**src/rtl/psum_writeback.sv**
```systemverilog
// psum_writeback: per-row psum capture FIFOs drained round-robin onto one BRAM write port.
// Build option PSUM_RELU_EN clamps negative write data to zero as the output register loads.

module psum_wb_fifo #(
  parameter int W     = 64,
  parameter int DEPTH = 4
) (
  input  logic         clk,
  input  logic         rst_n,
  input  logic         push,
  input  logic         pop,
  input  logic [W-1:0] wdata,
  output logic [W-1:0] rdata,
  output logic         empty,
  output logic         full
);
  localparam int AW = $clog2(DEPTH);

  logic [W-1:0] mem [DEPTH];
  logic [AW:0]  wr_ptr;
  logic [AW:0]  rd_ptr;

  assign empty = (wr_ptr == rd_ptr);
  assign full  = (wr_ptr[AW] != rd_ptr[AW]) && (wr_ptr[AW-1:0] == rd_ptr[AW-1:0]);
  assign rdata = mem[rd_ptr[AW-1:0]];

  // Caller guarantees push only when not full (or popping) and pop only when not empty.
  always_ff @(posedge clk or negedge rst_n) begin
    if (!rst_n) begin
      wr_ptr <= '0;
      rd_ptr <= '0;
    end else begin
      if (push) wr_ptr <= wr_ptr + 1'b1;
      if (pop)  rd_ptr <= rd_ptr + 1'b1;
    end
  end

  always_ff @(posedge clk) begin
    if (push) mem[wr_ptr[AW-1:0]] <= wdata;
  end
endmodule

module psum_writeback #(
  parameter int ARRAY_ROWS = 3,
  parameter int DATA_W     = 32,
  parameter int ADDR_W     = 32,
  parameter int FIFO_DEPTH = 4,
  parameter int ROW_STRIDE = 3
) (
  input  logic                                clk,
  input  logic                                rst_n,
  input  logic                                start,
  input  logic [ADDR_W-1:0]                   base_addr,
  input  logic [ARRAY_ROWS-1:0]               psum_valid,
  input  logic [ARRAY_ROWS-1:0][ADDR_W-1:0]   psum_addr,
  input  logic [ARRAY_ROWS-1:0][DATA_W-1:0]   psum_data,
  input  logic                                ctrl_done,
  input  logic                                mem_ready,
  output logic                                mem_we,
  output logic [ADDR_W-1:0]                   mem_waddr,
  output logic [DATA_W-1:0]                   mem_wdata,
  output logic                                busy,
  output logic                                overflow,
  output logic                                wb_done
);
  localparam int RW = (ARRAY_ROWS > 1) ? $clog2(ARRAY_ROWS) : 1;
  localparam int EW = ADDR_W + DATA_W;

  typedef enum logic [1:0] {IDLE, COLLECT, DRAIN, DONE} state_t;

  state_t                  state;
  state_t                  state_nxt;
  logic [ADDR_W-1:0]       base_q;
  logic [RW-1:0]           last_grant;
  logic [RW-1:0]           grant;
  logic [RW-1:0]           cand;
  logic                    found;
  logic                    load;
  logic [ARRAY_ROWS-1:0]   accept;
  logic [ARRAY_ROWS-1:0]   push;
  logic [ARRAY_ROWS-1:0]   pop;
  logic [ARRAY_ROWS-1:0]   drop;
  logic [ARRAY_ROWS-1:0]   empty;
  logic [ARRAY_ROWS-1:0]   full;
  logic [EW-1:0]           fifo_wdata [ARRAY_ROWS];
  logic [EW-1:0]           fifo_rdata [ARRAY_ROWS];
  logic [ADDR_W-1:0]       sel_addr;
  logic [DATA_W-1:0]       sel_raw;
  logic [DATA_W-1:0]       sel_data;

  // Output register can take a new entry when empty or when its current write is accepted.
  assign load = !mem_we || mem_ready;

  for (genvar r = 0; r < ARRAY_ROWS; r++) begin : g_row
    assign accept[r]     = (state == COLLECT) && psum_valid[r];
    assign push[r]       = accept[r] && (!full[r] || pop[r]);
    assign drop[r]       = accept[r] && full[r] && !pop[r];
    assign fifo_wdata[r] = {base_q + ADDR_W'(r * ROW_STRIDE) + psum_addr[r], psum_data[r]};

    psum_wb_fifo #(
      .W     (EW),
      .DEPTH (FIFO_DEPTH)
    ) u_fifo (
      .clk   (clk),
      .rst_n (rst_n),
      .push  (push[r]),
      .pop   (pop[r]),
      .wdata (fifo_wdata[r]),
      .rdata (fifo_rdata[r]),
      .empty (empty[r]),
      .full  (full[r])
    );
  end

  // Round-robin: first non-empty row after the last one granted.
  always_comb begin
    found = 1'b0;
    grant = last_grant;
    cand  = '0;
    pop   = '0;
    for (int i = 1; i <= ARRAY_ROWS; i++) begin
      cand = RW'((int'(last_grant) + i) % ARRAY_ROWS);
      if (!found && !empty[cand]) begin
        found = 1'b1;
        grant = cand;
      end
    end
    if (load && found) pop[grant] = 1'b1;
  end

  assign {sel_addr, sel_raw} = fifo_rdata[grant];
`ifdef PSUM_RELU_EN
  assign sel_data = sel_raw[DATA_W-1] ? '0 : sel_raw;
`else
  assign sel_data = sel_raw;
`endif

  always_ff @(posedge clk or negedge rst_n) begin
    if (!rst_n) begin
      mem_we     <= 1'b0;
      mem_waddr  <= '0;
      mem_wdata  <= '0;
      last_grant <= '0;
    end else if (load) begin
      mem_we <= found;
      if (found) begin
        mem_waddr  <= sel_addr;
        mem_wdata  <= sel_data;
        last_grant <= grant;
      end
    end
  end

  always_ff @(posedge clk or negedge rst_n) begin
    if (!rst_n) begin
      state    <= IDLE;
      base_q   <= '0;
      overflow <= 1'b0;
    end else begin
      state <= state_nxt;
      if (state == IDLE && start) begin
        base_q   <= base_addr;
        overflow <= 1'b0;
      end else if (|drop) begin
        overflow <= 1'b1;
      end
    end
  end

  always_comb begin
    state_nxt = state;
    busy      = 1'b0;
    wb_done   = 1'b0;
    case (state)
      IDLE:    if (start) state_nxt = COLLECT;
      COLLECT: begin
        busy = 1'b1;
        if (ctrl_done) state_nxt = DRAIN;
      end
      DRAIN:   begin
        busy = 1'b1;
        if (&empty && load) state_nxt = DONE;
      end
      DONE:    begin
        wb_done   = 1'b1;
        state_nxt = IDLE;
      end
      default: state_nxt = IDLE;
    endcase
  end
endmodule

```
**config.mk**
```make
export PLATFORM = asap7
export DESIGN_NAME = psum_writeback
export DESIGN_NICKNAME = d
export VERILOG_FILES = /design/src/rtl/psum_writeback.sv
export SDC_FILE = /design/constraint.sdc
export NUM_CORES = 1
export LEC_CHECK = 0
export BUFFER_PORTS_ARGS = -buffer_cell BUFx2_ASAP7_75t_R
export CAP_MARGIN = 40
export CORE_MARGIN = 1
export CORE_UTILIZATION = 30
export CORNER = WC
export DETAILED_ROUTE_END_ITERATION = 12
export GPL_TIMING_DRIVEN = 0
export SYNTH_ARGS = -nofsm -noshare
export SYNTH_HDL_FRONTEND = slang
export SYNTH_SLANG_ARGS = --single-unit
```
**constraint.sdc**
```tcl
# times in ps, capacitances in fF
create_clock -name clk -period 840 [get_ports clk]
set_input_delay 84 -clock clk [delete_from_list [all_inputs] [get_ports clk]]
set_output_delay 84 -clock clk [all_outputs]
set_load 1 [all_outputs]
```
After elaboration in Yosys (flattened, before gate mapping)
Memories as Yosys holds them, arrays and structs flattened.
Index checks and enable logic that the tools add are counted.
Operators by class
  $add $sub $neg: 14
  div/mod/pow operators: 3
  order comparisons: 6
  equality and inequality tests: 15
  muxes and demuxes: 32
  bitwise logic cells: 1
  reduce and logical (&&, ||, !) cells: 42
Operators by type and width (number)
  $bmux 64 s2: 1
  $mux 64: 2
  $add 32x32->32: 3
  $mod 32x3->32 const B: 3
  $add 32x2->32 const B: 1
  $add 32x3->32 const B: 1
  $logic_and 1x1->1: 21
  $add 3x1->3 const B: 6
  $mux 1: 17
  $lt 2x3->1 const B: 4
  $mux 2: 6
  $logic_not 1->1: 10
  $eq 3x3->1: 3
  $pmux 2 s4: 1
  $add 2x2->3 const B: 2
  $bmux 1 s2: 3
  $eq 2x2->1: 3
  $ne 2x2->1 const B: 3
  $reduce_and 3->1: 2
  $eq 2x2->1 const B: 2
  $logic_or 1x1->1: 4
  $add 2x1->3 const B: 1
  $ge 3x3->1 const B: 1
  $mux 3: 1
  10 further kinds: 12
Storage, ports and cells
  bits in registers: 120
  bits in writable memories: 768
  input bits: 232
  output and inout port bits: 68
  word-level logic and storage cells: 129
  memories kept: 3
Memory list
  g_row[0].u_fifo.mem: words 4, bits a word 64, read ports 1, clocked after memory_dff 0, wr ports 1, RTL line 19  | logic [W-1:0] mem [DEPTH];
  g_row[1].u_fifo.mem: words 4, bits a word 64, read ports 1, clocked after memory_dff 0, wr ports 1, RTL line 19
  g_row[2].u_fifo.mem: words 4, bits a word 64, read ports 1, clocked after memory_dff 0, wr ports 1, RTL line 19

Longest topological paths before layout
Gate-level depths: netlist of the first run.
  word-level depth: 20
  gate-level depth with buffers: 14
  gate-level depth less buffers: 13

Cells and area by module
A second synthesis of the first run with hierarchy kept.
Second synthesis, totals
  cells, all modules: 6004
  area, all modules: 753.217 um^2
Modules (own cells, without submodules)
  psum_wb_fifo at g_row[0].u_fifo ...: instances 2, cells an instance 1447, area an instance 183.023 um^2, seq. area each 76.924 um^2
  psum_writeback: instances 1, cells an instance 1663, area an instance 203.887 um^2, seq. area each 38.666 um^2
  psum_wb_fifo at g_row[1].u_fifo: instances 1, cells an instance 1447, area an instance 183.285 um^2, seq. area each 76.924 um^2

Worst setup path before layout of the first run
No wires, ideal clock.
  path kind: register to register
  start point: register base_q[0]
  end point: memory g_row[0].u_fifo.mem[0][52]
  setup time: 28.8 ps
  arrival: 645.4 ps
  required time: 811.2 ps
  slack: 165.7 ps
  stages on the path, launching flop included: 14
  path buffers: 0
  period minus slack after synthesis: 674.3 ps
  cell sequence: DFFASRHQNx1 INVx1 AND2x2 FAx1 INVx1 MAJx2 AO211x2 AO31x2 AO21x1 AO222x2 AO21x1 AO21x1 XOR2x2 AO21x1
On the way
  word-level cells in the longest chain between the ends: 1
Ends and longest elaborated chain
  from (decl): RTL line 73  | logic [ADDR_W-1:0] base_q;
  from (signal assigned): RTL line 162  | base_q <= base_addr;
  $add 32x32->32: RTL line 98  | assign fifo_wdata[r] = {base_q + ADDR_W'(r * ROW_STRIDE) + psum_addr[r], psum_data[r]};
  to (decl): RTL line 19
No other way between the ends.

Final worst setup path of the first run
  start point: register base_q[0]
  end point: memory g_row[0].u_fifo.mem[1][56]
The elaborated chain is that of the path after synthesis.

==> impl_metrics.ini, run 1 <==
[clock_network]
htree_levels = 2
cts_made_buffers = 51
cts_buffer_depth = 3
root_buffer = BUFx16f
cts_setup_buffers = 0
clkTransAtPathRegs_ps = 22
clock_latency_ps = 137
cts.sinks = 888
cts_tree = built

[routing]
wl_um = 23510
wl_per_cell_um = 3.392
ant_nets = 0
routed-via-count = 57040
dr.pass1.iters = 4
avgViaCountPerCell = 8.231
drt_iter0_drc = 1260
drc = 0

[hold_path]
hp-class = primary input to flop
min_path_cells = 3

[floorplan]
start_util_pct = 30.17
io_pins = 300
core_mm2 = 0.002399
dieArea_mm2 = 0.002613
dieWidth_um = 51.12
die_h_um = 51.12
rows = 181

[setup_path]
crit_family = compound AO/OA/AOI/OAI gates
worstReg2RegStart = base_q[0]$_DFFE_PN0P_
required_ps = 957
cp-start-kind = flop
path_cells = INVx1 > AND2x2 > FAx1 > INVx1 > MAJx2 > AO211x2 > AO31x2 > AO21x1 > AO222x2 > AO21x1 > AND2x2 > OR3x1 > OA21x2
r2r_setup_slack_ps = 59
startpoint = base_q[0]$_DFFE_PN0P_
path_class = flop to flop
rr_worst_depth = 13
crit_fanout = 5
worstPathArrival_ps = 898
worst-path-buf-inv = 2
slowest_stage = DFFASRHQNx1
cpPeakStageDelay_ps = 124
cp-endpoint = g_row[0].u_fifo.mem[1][56]$_DFFE_PP_
end_kind = flop
reg2reg_to = g_row[0].u_fifo.mem[1][56]$_DFFE_PP_
cp.depth = 13

[cells_and_area]
utilization_pct = 33.61
diodes = 0
fill_cells = 11220
layoutNonFillerInstCount = 6930
nets = 6670
drive_above_1_share_pct = 39.68
area_delta_synth_final_pct = 11.40

[placed_design]
post-place-cells = 6672
gp_congestion = 0.6275
port_buffers = 293
dp_hpwl_um = 18400

[grt]
track_usage_pct = 10.34
grt_pass1_wl_um = 32370
overflow = 0
grt_pass1_vias = 48170
grt_max_degree = 48

[sta]
max_slew_margin_pct = 0.7667
rsz0062_at_grt = false
fmax_ghz = 1.281
skew_ps = 19.30
finalHoldViolCount = 0
tns_ps = 0
setup_viol = 0
drv_slew = 0
period_needed_ps = 780.9
worst-slew-pin-transition_ps = 317.5
fin_crit_sh_pct = 92.96

[power]
irDropWorstVdd_mv = 3.563
p_leak_uw = 9.271
pwr_density_cell_mw_per_mm2 = 8750

[status]
status = finished, final reports clean

[synthesis]
ys_ff_latch = 888
synthesis.area_um2 = 723.7
ys.flop_type = DFFHQNx1
synth_warnings = 1
async_flop_share_pct = 13.51
seq_area_frac_synth_pct = 37.23
netlist-cell-type-count = 50
synthCells = 5802
syn_area_per_cell_um2 = 0.1247

[run]
maxCapViolations = 0
[worst register-to-register path: stages, from the launching register on]
cell,delay [ps]
DFFASRHQNx1,124
INVx1,56
AND2x2,51
FAx1,44
INVx1,29
MAJx2,53
AO211x2,45
AO31x2,35
AO21x1,42
AO222x2,75
AO21x1,51
AND2x2,38
OR3x1,69
OA21x2,52
[synthesized netlist by cell type, drive strengths merged, types with 61 or more instances]
| library cell | instances | area (µm²) |
|---|---|---|
| BUF | 396 | 30.75 |
| AND2 | 348 | 30.62 |
| XOR2 | 61 | 9.783 |
| OA211 | 436 | 50.86 |
| NAND2 | 588 | 51.55 |
| OR2 | 64 | 5.599 |
| DFFHQN | 768 | 223.9 |
| OR3 | 145 | 12.68 |
| XNOR2 | 217 | 34.88 |
| DFFASRHQN | 120 | 45.49 |
| INV | 572 | 25.08 |
| AND3 | 215 | 18.95 |
| AOI21 | 77 | 8.981 |
| AO21 | 802 | 70.25 |
| NOR2 | 335 | 29.36 |
| OA21 | 429 | 43.78 |
[report_power, final]
part,internal [µW],switching (µW),total (µW)
combinational,1900,2010,3920
clock,571,376,947
sequential,1890,293,2190
[sequential cells by signal (all words and copies together) (netlist names)]
| signal | count |
|---|---|
| g_row.u_fifo.mem | 768 |
| base_q | 32 |
| mem_waddr | 32 |
| mem_wdata | 32 |
| g_row.u_fifo.rd_ptr | 9 |
| g_row.u_fifo.wr_ptr | 9 |
| last_grant | 2 |
| state | 2 |
| mem_we | 1 |
| overflow | 1 |
[cell usage in the layout, fill, tap and decap left out, types with 13 or more instances in the layout]
cell type | synthesis | routed
INVx1 | 568 | 568
AO32x1 | 19 | 19
NAND2x1 | 586 | 586
AO21x1 | 796 | 796
NOR2x1 | 334 | 334
OA21x2 | 429 | 429
BUFx3 | 52 | 53
XNOR2x2 | 212 | 212
AOI21x1 | 77 | 77
AND4x1 | 23 | 23
BUFx24 | 0 | 53
DFFHQNx1 | 768 | 768
MAJx2 | 38 | 38
OAI21x1 | 38 | 38
TIEHIx1 | 1 | 120
AO221x1 | 15 | 15
AND3x1 | 212 | 212
AND2x2 | 345 | 345
OA211x2 | 436 | 436
BUFx6f | 11 | 13
BUFx2 | 329 | 791
XOR2x2 | 61 | 61
AOI22x1 | 16 | 16
DFFASRHQNx1 | 120 | 120
OR3x1 | 145 | 145
OR2x2 | 64 | 64
[metal layers]
metal	wire length (µm)	vias to the layer above	part of all wire, %	global-route usage, %
M7	2	-	0.0085	0
M1	-	20570	-	-
M3	10470	3989	45	19.46
M2	9373	32150	40	25.76
M6	0	4	0	0
M5	653	5	2.8	1.936
M4	3004	319	13	3.545
[timing repair]
action / CTS / global route
setup endpoints to repair: 0 / 0
hold buffers: 163 / 0
hold endpoints to repair: 360 / 0
[how the worst min path moves through the flow]
stage                                    startpoint                              endpoint
2_1_floorplan                                 rst_n                 base_q[0]$_DFFE_PN0P_
3_3_place_gp   g_row[1].u_fifo.mem[2][33]$_DFFE_PP_  g_row[1].u_fifo.mem[2][33]$_DFFE_PP_
3_5_place_dp   g_row[2].u_fifo.mem[2][34]$_DFFE_PP_  g_row[2].u_fifo.mem[2][34]$_DFFE_PP_
4_1_cts                               psum_data[61]  g_row[1].u_fifo.mem[1][29]$_DFFE_PP_
5_1_grt                               base_addr[20]                base_q[20]$_DFFE_PN0P_
6_report                              base_addr[11]                base_q[11]$_DFFE_PN0P_
[logic make-up after synthesis]
| group | synth area share [%] |
|---|---|
| AOI/OAI and AO/OA | 26.60 |
| xor gates and xnor gates | 6.171 |
| adders and majority gates | 0.7736 |
| buffers and inverters | 7.714 |
| DFF | 37.23 |
| other | 0.006044 |
| and+or+nand+nor | 21.51 |
[cell type report]
class	count	area [µm²]	share of cell area [%]
Sequential cell	888	269.4	33.42
Tap cell	453	13.21	1.638
Tie cell	120	5.249	0.6510
Timing Repair Buffer	461	34.54	4.284
Multi-Input combinational cell	3945	398.4	49.42
Inverter	572	25.08	3.110
Buffer	396	30.75	3.814
Clock inverter	18	2.785	0.3454
Clock buffer	77	26.78	3.322
[stage by stage]
step	worst slack (ps)	hold WS, ps	total power, µW	instance area (µm²)
3_3_place_gp	82.57	75.32	6055	763.5
3_5_place_dp	80.01	76.40	6086	764.7
2_1_floorplan	165.7	55.75	5280	728.9
6_report	59.09	9.652	7054	806.2
4_1_cts	66.72	0.6915	7028	806.2
5_1_grt	44.08	3.551	7266	806.2
Power figures use the tool's default switching activity.
==> inputs of run 2 (changes only) <==
- CORE_MARGIN: 1 -> 3
- SLEW_MARGIN: default -> 20
==> run 2 against run 1 <==
Worst setup slack lost 3.9 ps. Clock skew grew 0.89 ps. Global-route usage shrank 1.2 points. Maximum frequency shrank 0.49%. Total power shrank 0.33%. Cell area is essentially flat. Register-to-register slack lost 4 ps. Sequential share of layout area is essentially flat. Hold slack gained 5.9 ps. Die area grew 16%. Combinational power is essentially flat. Routed wire length grew 3.0%. Critical endpoint unchanged. Largest cell class unchanged. Highest routed layer is now M6.
==> impl_metrics.ini, run 2 (synthesized netlist as in run 1, its figures left out) <==
[status]
status = finished, final reports clean

[placed_design]
port_buffers = 293
gp_congestion = 0.6278
post-place-cells = 6675
placed_area_um2 = 764.9
dp_hpwl_um = 19030

[setup_path]
end_kind = flop
required_ps = 956
reg2reg_to = g_row[0].u_fifo.mem[1][56]$_DFFE_PP_
path_cells = INVx1 > AND2x2 > FAx1 > INVx1 > MAJx2 > AO211x2 > AO31x2 > AO21x1 > AO222x2 > AO21x1 > AND2x2 > OR3x1 > OA21x2
cpPeakStageDelay_ps = 125
worst-path-buf-inv = 2
path_class = flop to flop
worstReg2RegStart = base_q[0]$_DFFE_PN0P_
worstPathArrival_ps = 901
slowest_stage = DFFASRHQNx1
crit_family = compound AO/OA/AOI/OAI gates
cp-start-kind = flop
r2r_setup_slack_ps = 55
rr_worst_depth = 13
crit_fanout = 5

[routing]
drt_iter0_drc = 1319
wl_m2_um = 9614
wl_um = 24210
ant_nets = 0
wl_m3_um = 10640
dr.pass1.iters = 4
avgViaCountPerCell = 8.250
drc = 0
routed-via-count = 57330
m4_length_um = 3252
wl_per_cell_um = 3.485

[clock_network]
cts_tree = built
clkTransAtPathRegs_ps = 24
cts_buffer_depth = 3
clock_latency_ps = 136
htree_levels = 2
cts.sinks = 888
cts_made_buffers = 50
root_buffer = BUFx16f

[cells_and_area]
diodes = 0
layoutNonFillerInstCount = 6949
design_area_um2 = 806.2
utilization_pct = 33.61
nets = 6689
mostFrequentLayoutCell = BUFx2
layout_common_cells = 813 x BUFx2, 796 x AO21x1, 768 x DFFHQNx1, 586 x NAND2x1, 570 x INVx1
drive_above_1_share_pct = 39.82
largest_reg_flops = 768
area_delta_synth_final_pct = 11.40

[power]
clockPowerShare_pct = 12.9
combPwrFrac_pct = 56.0
irDropWorstVdd_mv = 2.784
switching_share_pct = 38.22
pwr-share-seq_pct = 31.1
pwr_density_cell_mw_per_mm2 = 8721
p_leak_uw = 9.253
power.switching_uw = 2688
p_int_uw = 4334

[run]
maxCapViolations = 0

[floorplan]
dieWidth_um = 55.12
core_mm2 = 0.002399
start_util_pct = 30.17
die_h_um = 55.12
rows = 181
dieArea_mm2 = 0.003038
io_pins = 300

[sta]
drv_slew = 0
finalHoldViolCount = 0
tns_ps = 0
whs_ps = 15.58
fmax_ghz = 1.274
worst-slew-pin-transition_ps = 152.6
max_slew_margin_pct = 52.32
period_needed_ps = 784.8
skew_ps = 20.19
rsz0062_at_grt = false
fin_crit_sh_pct = 93.43
setup_viol = 0

[grt]
track_usage_pct = 9.109
grt_max_degree = 49
overflow = 0
grt_pass1_vias = 48050
grt_pass1_wl_um = 33080

[hold_path]
min_path_cells = 3
min_to = base_q[21]$_DFFE_PN0P_
hp-class = primary input to flop
hp-start = base_addr[21]
run 2: cell types whose count changed in the layout (fill, tap and decap cells not counted), sizes merged:
| cell | change |
|---|---|
| INV | -1 |
| BUF | +20 |
run 2: power by group through the flow:
| stage | logic [µW] | clock network, µW | registers (µW) |
|---|---|---|---|
| 2_1_floorplan | 3100 | 0 | 2180 |
| 3_3_place_gp | 3840 | 0 | 2220 |
| 3_5_place_dp | 3880 | 0 | 2220 |
| 4_1_cts | 3900 | 910 | 2190 |
| 5_1_grt | 4090 | 939 | 2210 |
| 6_report | 3930 | 909 | 2190 |
run 2: what timing repair did:
item / in CTS / in global routing
hold buffers: 180 / 0
setup buffers: 0 / 0
hold endpoints to repair: 398 / 0
run 2: cell type report:
type / count / area, µm²
multi-input combinational: 3945 / 398.4
sequential: 888 / 269.4
inverter: 572 / 25.08
clock buffer: 77 / 25.37
timing repair buffer: 481 / 36.00
buffer: 396 / 30.75
tie: 120 / 5.249
clock inverter: 17 / 2.697
fill: 11330 / 1593
tap: 453 / 13.21
run 2: metrics by stage:
step                total power [µW]  worst slack, ps
floorplan                       5280            165.7
finish                          7031            55.22
global route                    7238            39.29
detailed placement              6097            81.69
CTS                             7001            59.96
global placement                6061            83.23
run 2: worst max-delay path by stage:
stage                                      from                                    to  slack (ps)  cells past startpoint
after detailed placement  base_q[0]$_DFFE_PN0P_  g_row[0].u_fifo.mem[0][56]$_DFFE_PP_          82                     13
after CTS                 base_q[0]$_DFFE_PN0P_  g_row[0].u_fifo.mem[1][56]$_DFFE_PP_          60                     13
after global placement    base_q[0]$_DFFE_PN0P_  g_row[0].u_fifo.mem[1][56]$_DFFE_PP_          83                     13
after floorplan           base_q[0]$_DFFE_PN0P_  g_row[0].u_fifo.mem[0][52]$_DFFE_PP_         166                     13
final                     base_q[0]$_DFFE_PN0P_  g_row[0].u_fifo.mem[1][56]$_DFFE_PP_          55                     13
after global routing      base_q[0]$_DFFE_PN0P_  g_row[0].u_fifo.mem[0][56]$_DFFE_PP_          39                     13
run 2: per-layer routing:
layer	vias to the layer above	share of wire (%)	track usage (%)
M2	32480	40	22.15
M4	305	13	3.639
M7	-	0	0
M3	3941	44	17.03
M5	6	2.9	1.704
M6	0	0.029	0
M1	20600	-	-
run 2: worst register-to-register path: stages (launching register included):
cell	delay (ps)
DFFASRHQNx1	125
INVx1	58
AND2x2	52
FAx1	44
INVx1	29
MAJx2	52
AO211x2	46
AO31x2	35
AO21x1	41
AO222x2	74
AO21x1	51
AND2x2	38
OR3x1	69
OA21x2	52
==> inputs of run 3 (changes only) <==
- PLACE_DENSITY: default -> 0.54
- SYNTH_HIERARCHICAL: default -> 1
- SYNTH_MINIMUM_KEEP_SIZE: default -> 0
==> run 3 against run 2 <==
Die area is 3.6% higher. Critical path depth rose by 3. Clock power rose by 6.4%. Register-to-register slack lost 38 ps. Count of clock-buffer cells in the layout fell by 3. Maximum frequency is 4.6% lower. Critical endpoint is now g_row[2].u_fifo/mem[2][42]$_DFFE_PP_.
==> impl_metrics.ini, run 3 <==
[synthesis]
ys_ff_latch = 888
async_flop_share_pct = 13.51
ys.flop_type = DFFHQNx1
synthTopCellsByArea = DFFHQNx1 30%, OA21x2 9.4%, AO21x1 6.5%
yosys-top-cells-count = 768 x DFFHQNx1, 749 x INVx1, 691 x OA21x2
seq_area_frac_synth_pct = 35.77
synth_top_area_share_pct = 29.73
synthCells = 6004
netlist-cell-type-count = 50
synth_largest_area_cell = DFFHQNx1
synth_most_common_cell = DFFHQNx1
synth_warnings = 35
synthesis.area_um2 = 753.2
syn_area_per_cell_um2 = 0.1255

[clock_network]
cts_made_buffers = 54
clock_latency_ps = 136
cts_tree = built
cts.sinks = 888
root_buffer = BUFx16f
htree_levels = 2
cts_buffer_depth = 3
clkTransAtPathRegs_ps = 23

[cells_and_area]
utilization_pct = 33.85
drive_above_1_share_pct = 41.80
layout_common_cells = 768 x DFFHQNx1, 747 x INVx1, 705 x BUFx2, 691 x OA21x2, 561 x AO21x1
largest_reg_flops = 768
mostFrequentLayoutCell = DFFHQNx1
area_delta_synth_final_pct = 11.77
diodes = 0
nets = 6880

[setup_path]
path_common_cell = NOR2x2
required_ps = 943
path_cells = BUFx6f > BUFx12f > BUFx12f > XNOR2x1 > NAND2x1 > NOR2x2 > BUFx2 > AND3x2 > NOR2x2 > AND3x1 > BUFx6f > OA211x2 > NAND2x2 > NOR2x2 > BUFx2 > OA21x2
end_kind = flop
crit_fanout = 10
cp-start-kind = flop
worst-path-buf-inv = 6
startpoint = g_row[0].u_fifo/rd_ptr[1]$_DFFE_PN0P_
crit_family = simple AND/OR/NAND/NOR gates
worstReg2RegStart = g_row[0].u_fifo/rd_ptr[1]$_DFFE_PN0P_
slowest_stage = DFFASRHQNx1
worstPathArrival_ps = 925
path_class = flop to flop
cpPeakStageDelay_ps = 93

[placed_design]
dp_hpwl_um = 19280
gp_congestion = 0.6121
port_buffers = 294
place_ws_ps = -117.2

[grt]
grt_pass1_vias = 49930
grt_max_degree = 46
track_usage_pct = 8.869
grt_pass1_wl_um = 33880
overflow = 0

[floorplan]
core_mm2 = 0.002487
dieWidth_um = 56.11
die_h_um = 56.11
rows = 184
io_pins = 300
start_util_pct = 30.29
dieArea_mm2 = 0.003148

[power]
p_leak_uw = 9.813
combPwrFrac_pct = 59.5
p_int_uw = 4775
total_power_uw = 7793
clockPowerShare_pct = 12.4
irDropWorstVdd_mv = 3.396
pwr-share-seq_pct = 28.1
power.switching_uw = 3008
pwr_density_cell_mw_per_mm2 = 9256
switching_share_pct = 38.60

[hold_path]
hp-class = primary input to flop
hp-start = psum_data[15]

[sta]
fin_crit_sh_pct = 97.89
period_needed_ps = 822.3
drv_slew = 0
tns_ps = 0
skew_ps = 18.36
finalHoldViolCount = 0
fmax_ghz = 1.216
worst-slew-pin-transition_ps = 272.0
rsz0062_at_grt = true
fin_ws_ps = 17.69
max_slew_margin_pct = 15.01
setup_viol = 0

[run]
maxCapViolations = 0

[routing]
m4_length_um = 2831
avgViaCountPerCell = 8.006
drt_iter0_drc = 1369
drc = 0
wl_um = 24470
routed-via-count = 58010
ant_nets = 0
dr.pass1.iters = 6
wl_m3_um = 11010
wl_m2_um = 10010
wl_per_cell_um = 3.377

[status]
status = finished, final reports clean
## run 3: power by group through the flow
| stage | clock network [µW] | registers (µW) | logic (µW) |
|---|---|---|---|
| finish | 967 | 2190 | 4640 |
| global route | 1000 | 2210 | 4830 |
| CTS | 971 | 2190 | 4630 |
| detailed placement | 0 | 2220 | 4580 |
| global placement | 0 | 2220 | 4560 |
| floorplan | 0 | 2200 | 3660 |
## run 3: worst reg2reg max path: cells and delay by family (launching register included)
kind                   cells  stage delay [ps]
buffers and inverters      6              262
AO/OA/AOI/OAI              2              113
XOR/XNOR                   1               37
flip-flops                 1               93
AND/OR/NAND/NOR            7              286
## run 3: path summary, 6_finish.rpt
path	endpoint	slack [ps]	cells past startpoint
max	g_row[2].u_fifo/mem[2][42]$_DFFE_PP_	18	16
min	g_row[0].u_fifo/mem[0][15]$_DFFE_PP_	15	3
max reg2reg	g_row[2].u_fifo/mem[2][42]$_DFFE_PP_	18	16
min reg2reg	last_grant[1]$_DFFE_PN0P_	98	1
max in group asynchronous	mem_wdata[12]$_DFFE_PN0P_	650	5
min in group asynchronous	base_q[16]$_DFFE_PN0P_	21	4
## run 3: layer usage
metal	GRT usage (%)	share of wire, %
M7	0	0
M6	0	0
M5	1.487	2.5
M4	3.393	12
M3	16.87	45
M2	21.42	41
## run 3: logic make-up after synthesis
| family | count (synthesis) | synth area share [%] |
|---|---|---|
| AO/OA/AOI/OAI | 1882 | 25.96 |
| AND/OR/NAND/NOR | 1659 | 20.25 |
| buffers and inverters | 1245 | 11.17 |
| flip-flops | 888 | 35.77 |
| XOR/XNOR | 282 | 6.032 |
| adder cells (fa/ha/maj) | 44 | 0.7956 |
| other | 4 | 0.02323 |
## run 3: cell type report
class                           count  area [µm²]
Clock buffer                       74       26.59
Timing Repair Buffer              472       35.31
Fill cell                       11840        1645
Tap cell                          554       16.15
Sequential cell                   888       269.4
Clock inverter                     28       3.776
Buffer                            482       52.01
Tie cell                          120       5.249
Multi-Input combinational cell   3867       399.9
Inverter                          760       33.43
## run 3: repair_timing
action,4_1_cts,5_1_grt
hold buffers,165,0
setup buffers,4,7
pin swaps,3,5
endpoints found under the hold margin,234,0
setup endpoints to repair,747,607
## run 3: metrics by stage
stage | hold WS [ps] | std cells | instance area [µm²]
after floorplan | 55.75 | 6120 | 758.3
after global placement | 95.92 | 6968 | 795.9
after detailed placement | 98.74 | 6970 | 796.9
after CTS | 0.09207 | 7240 | 840.8
after global routing | 4.531 | 7245 | 841.9
final | 14.67 | 7245 | 841.9
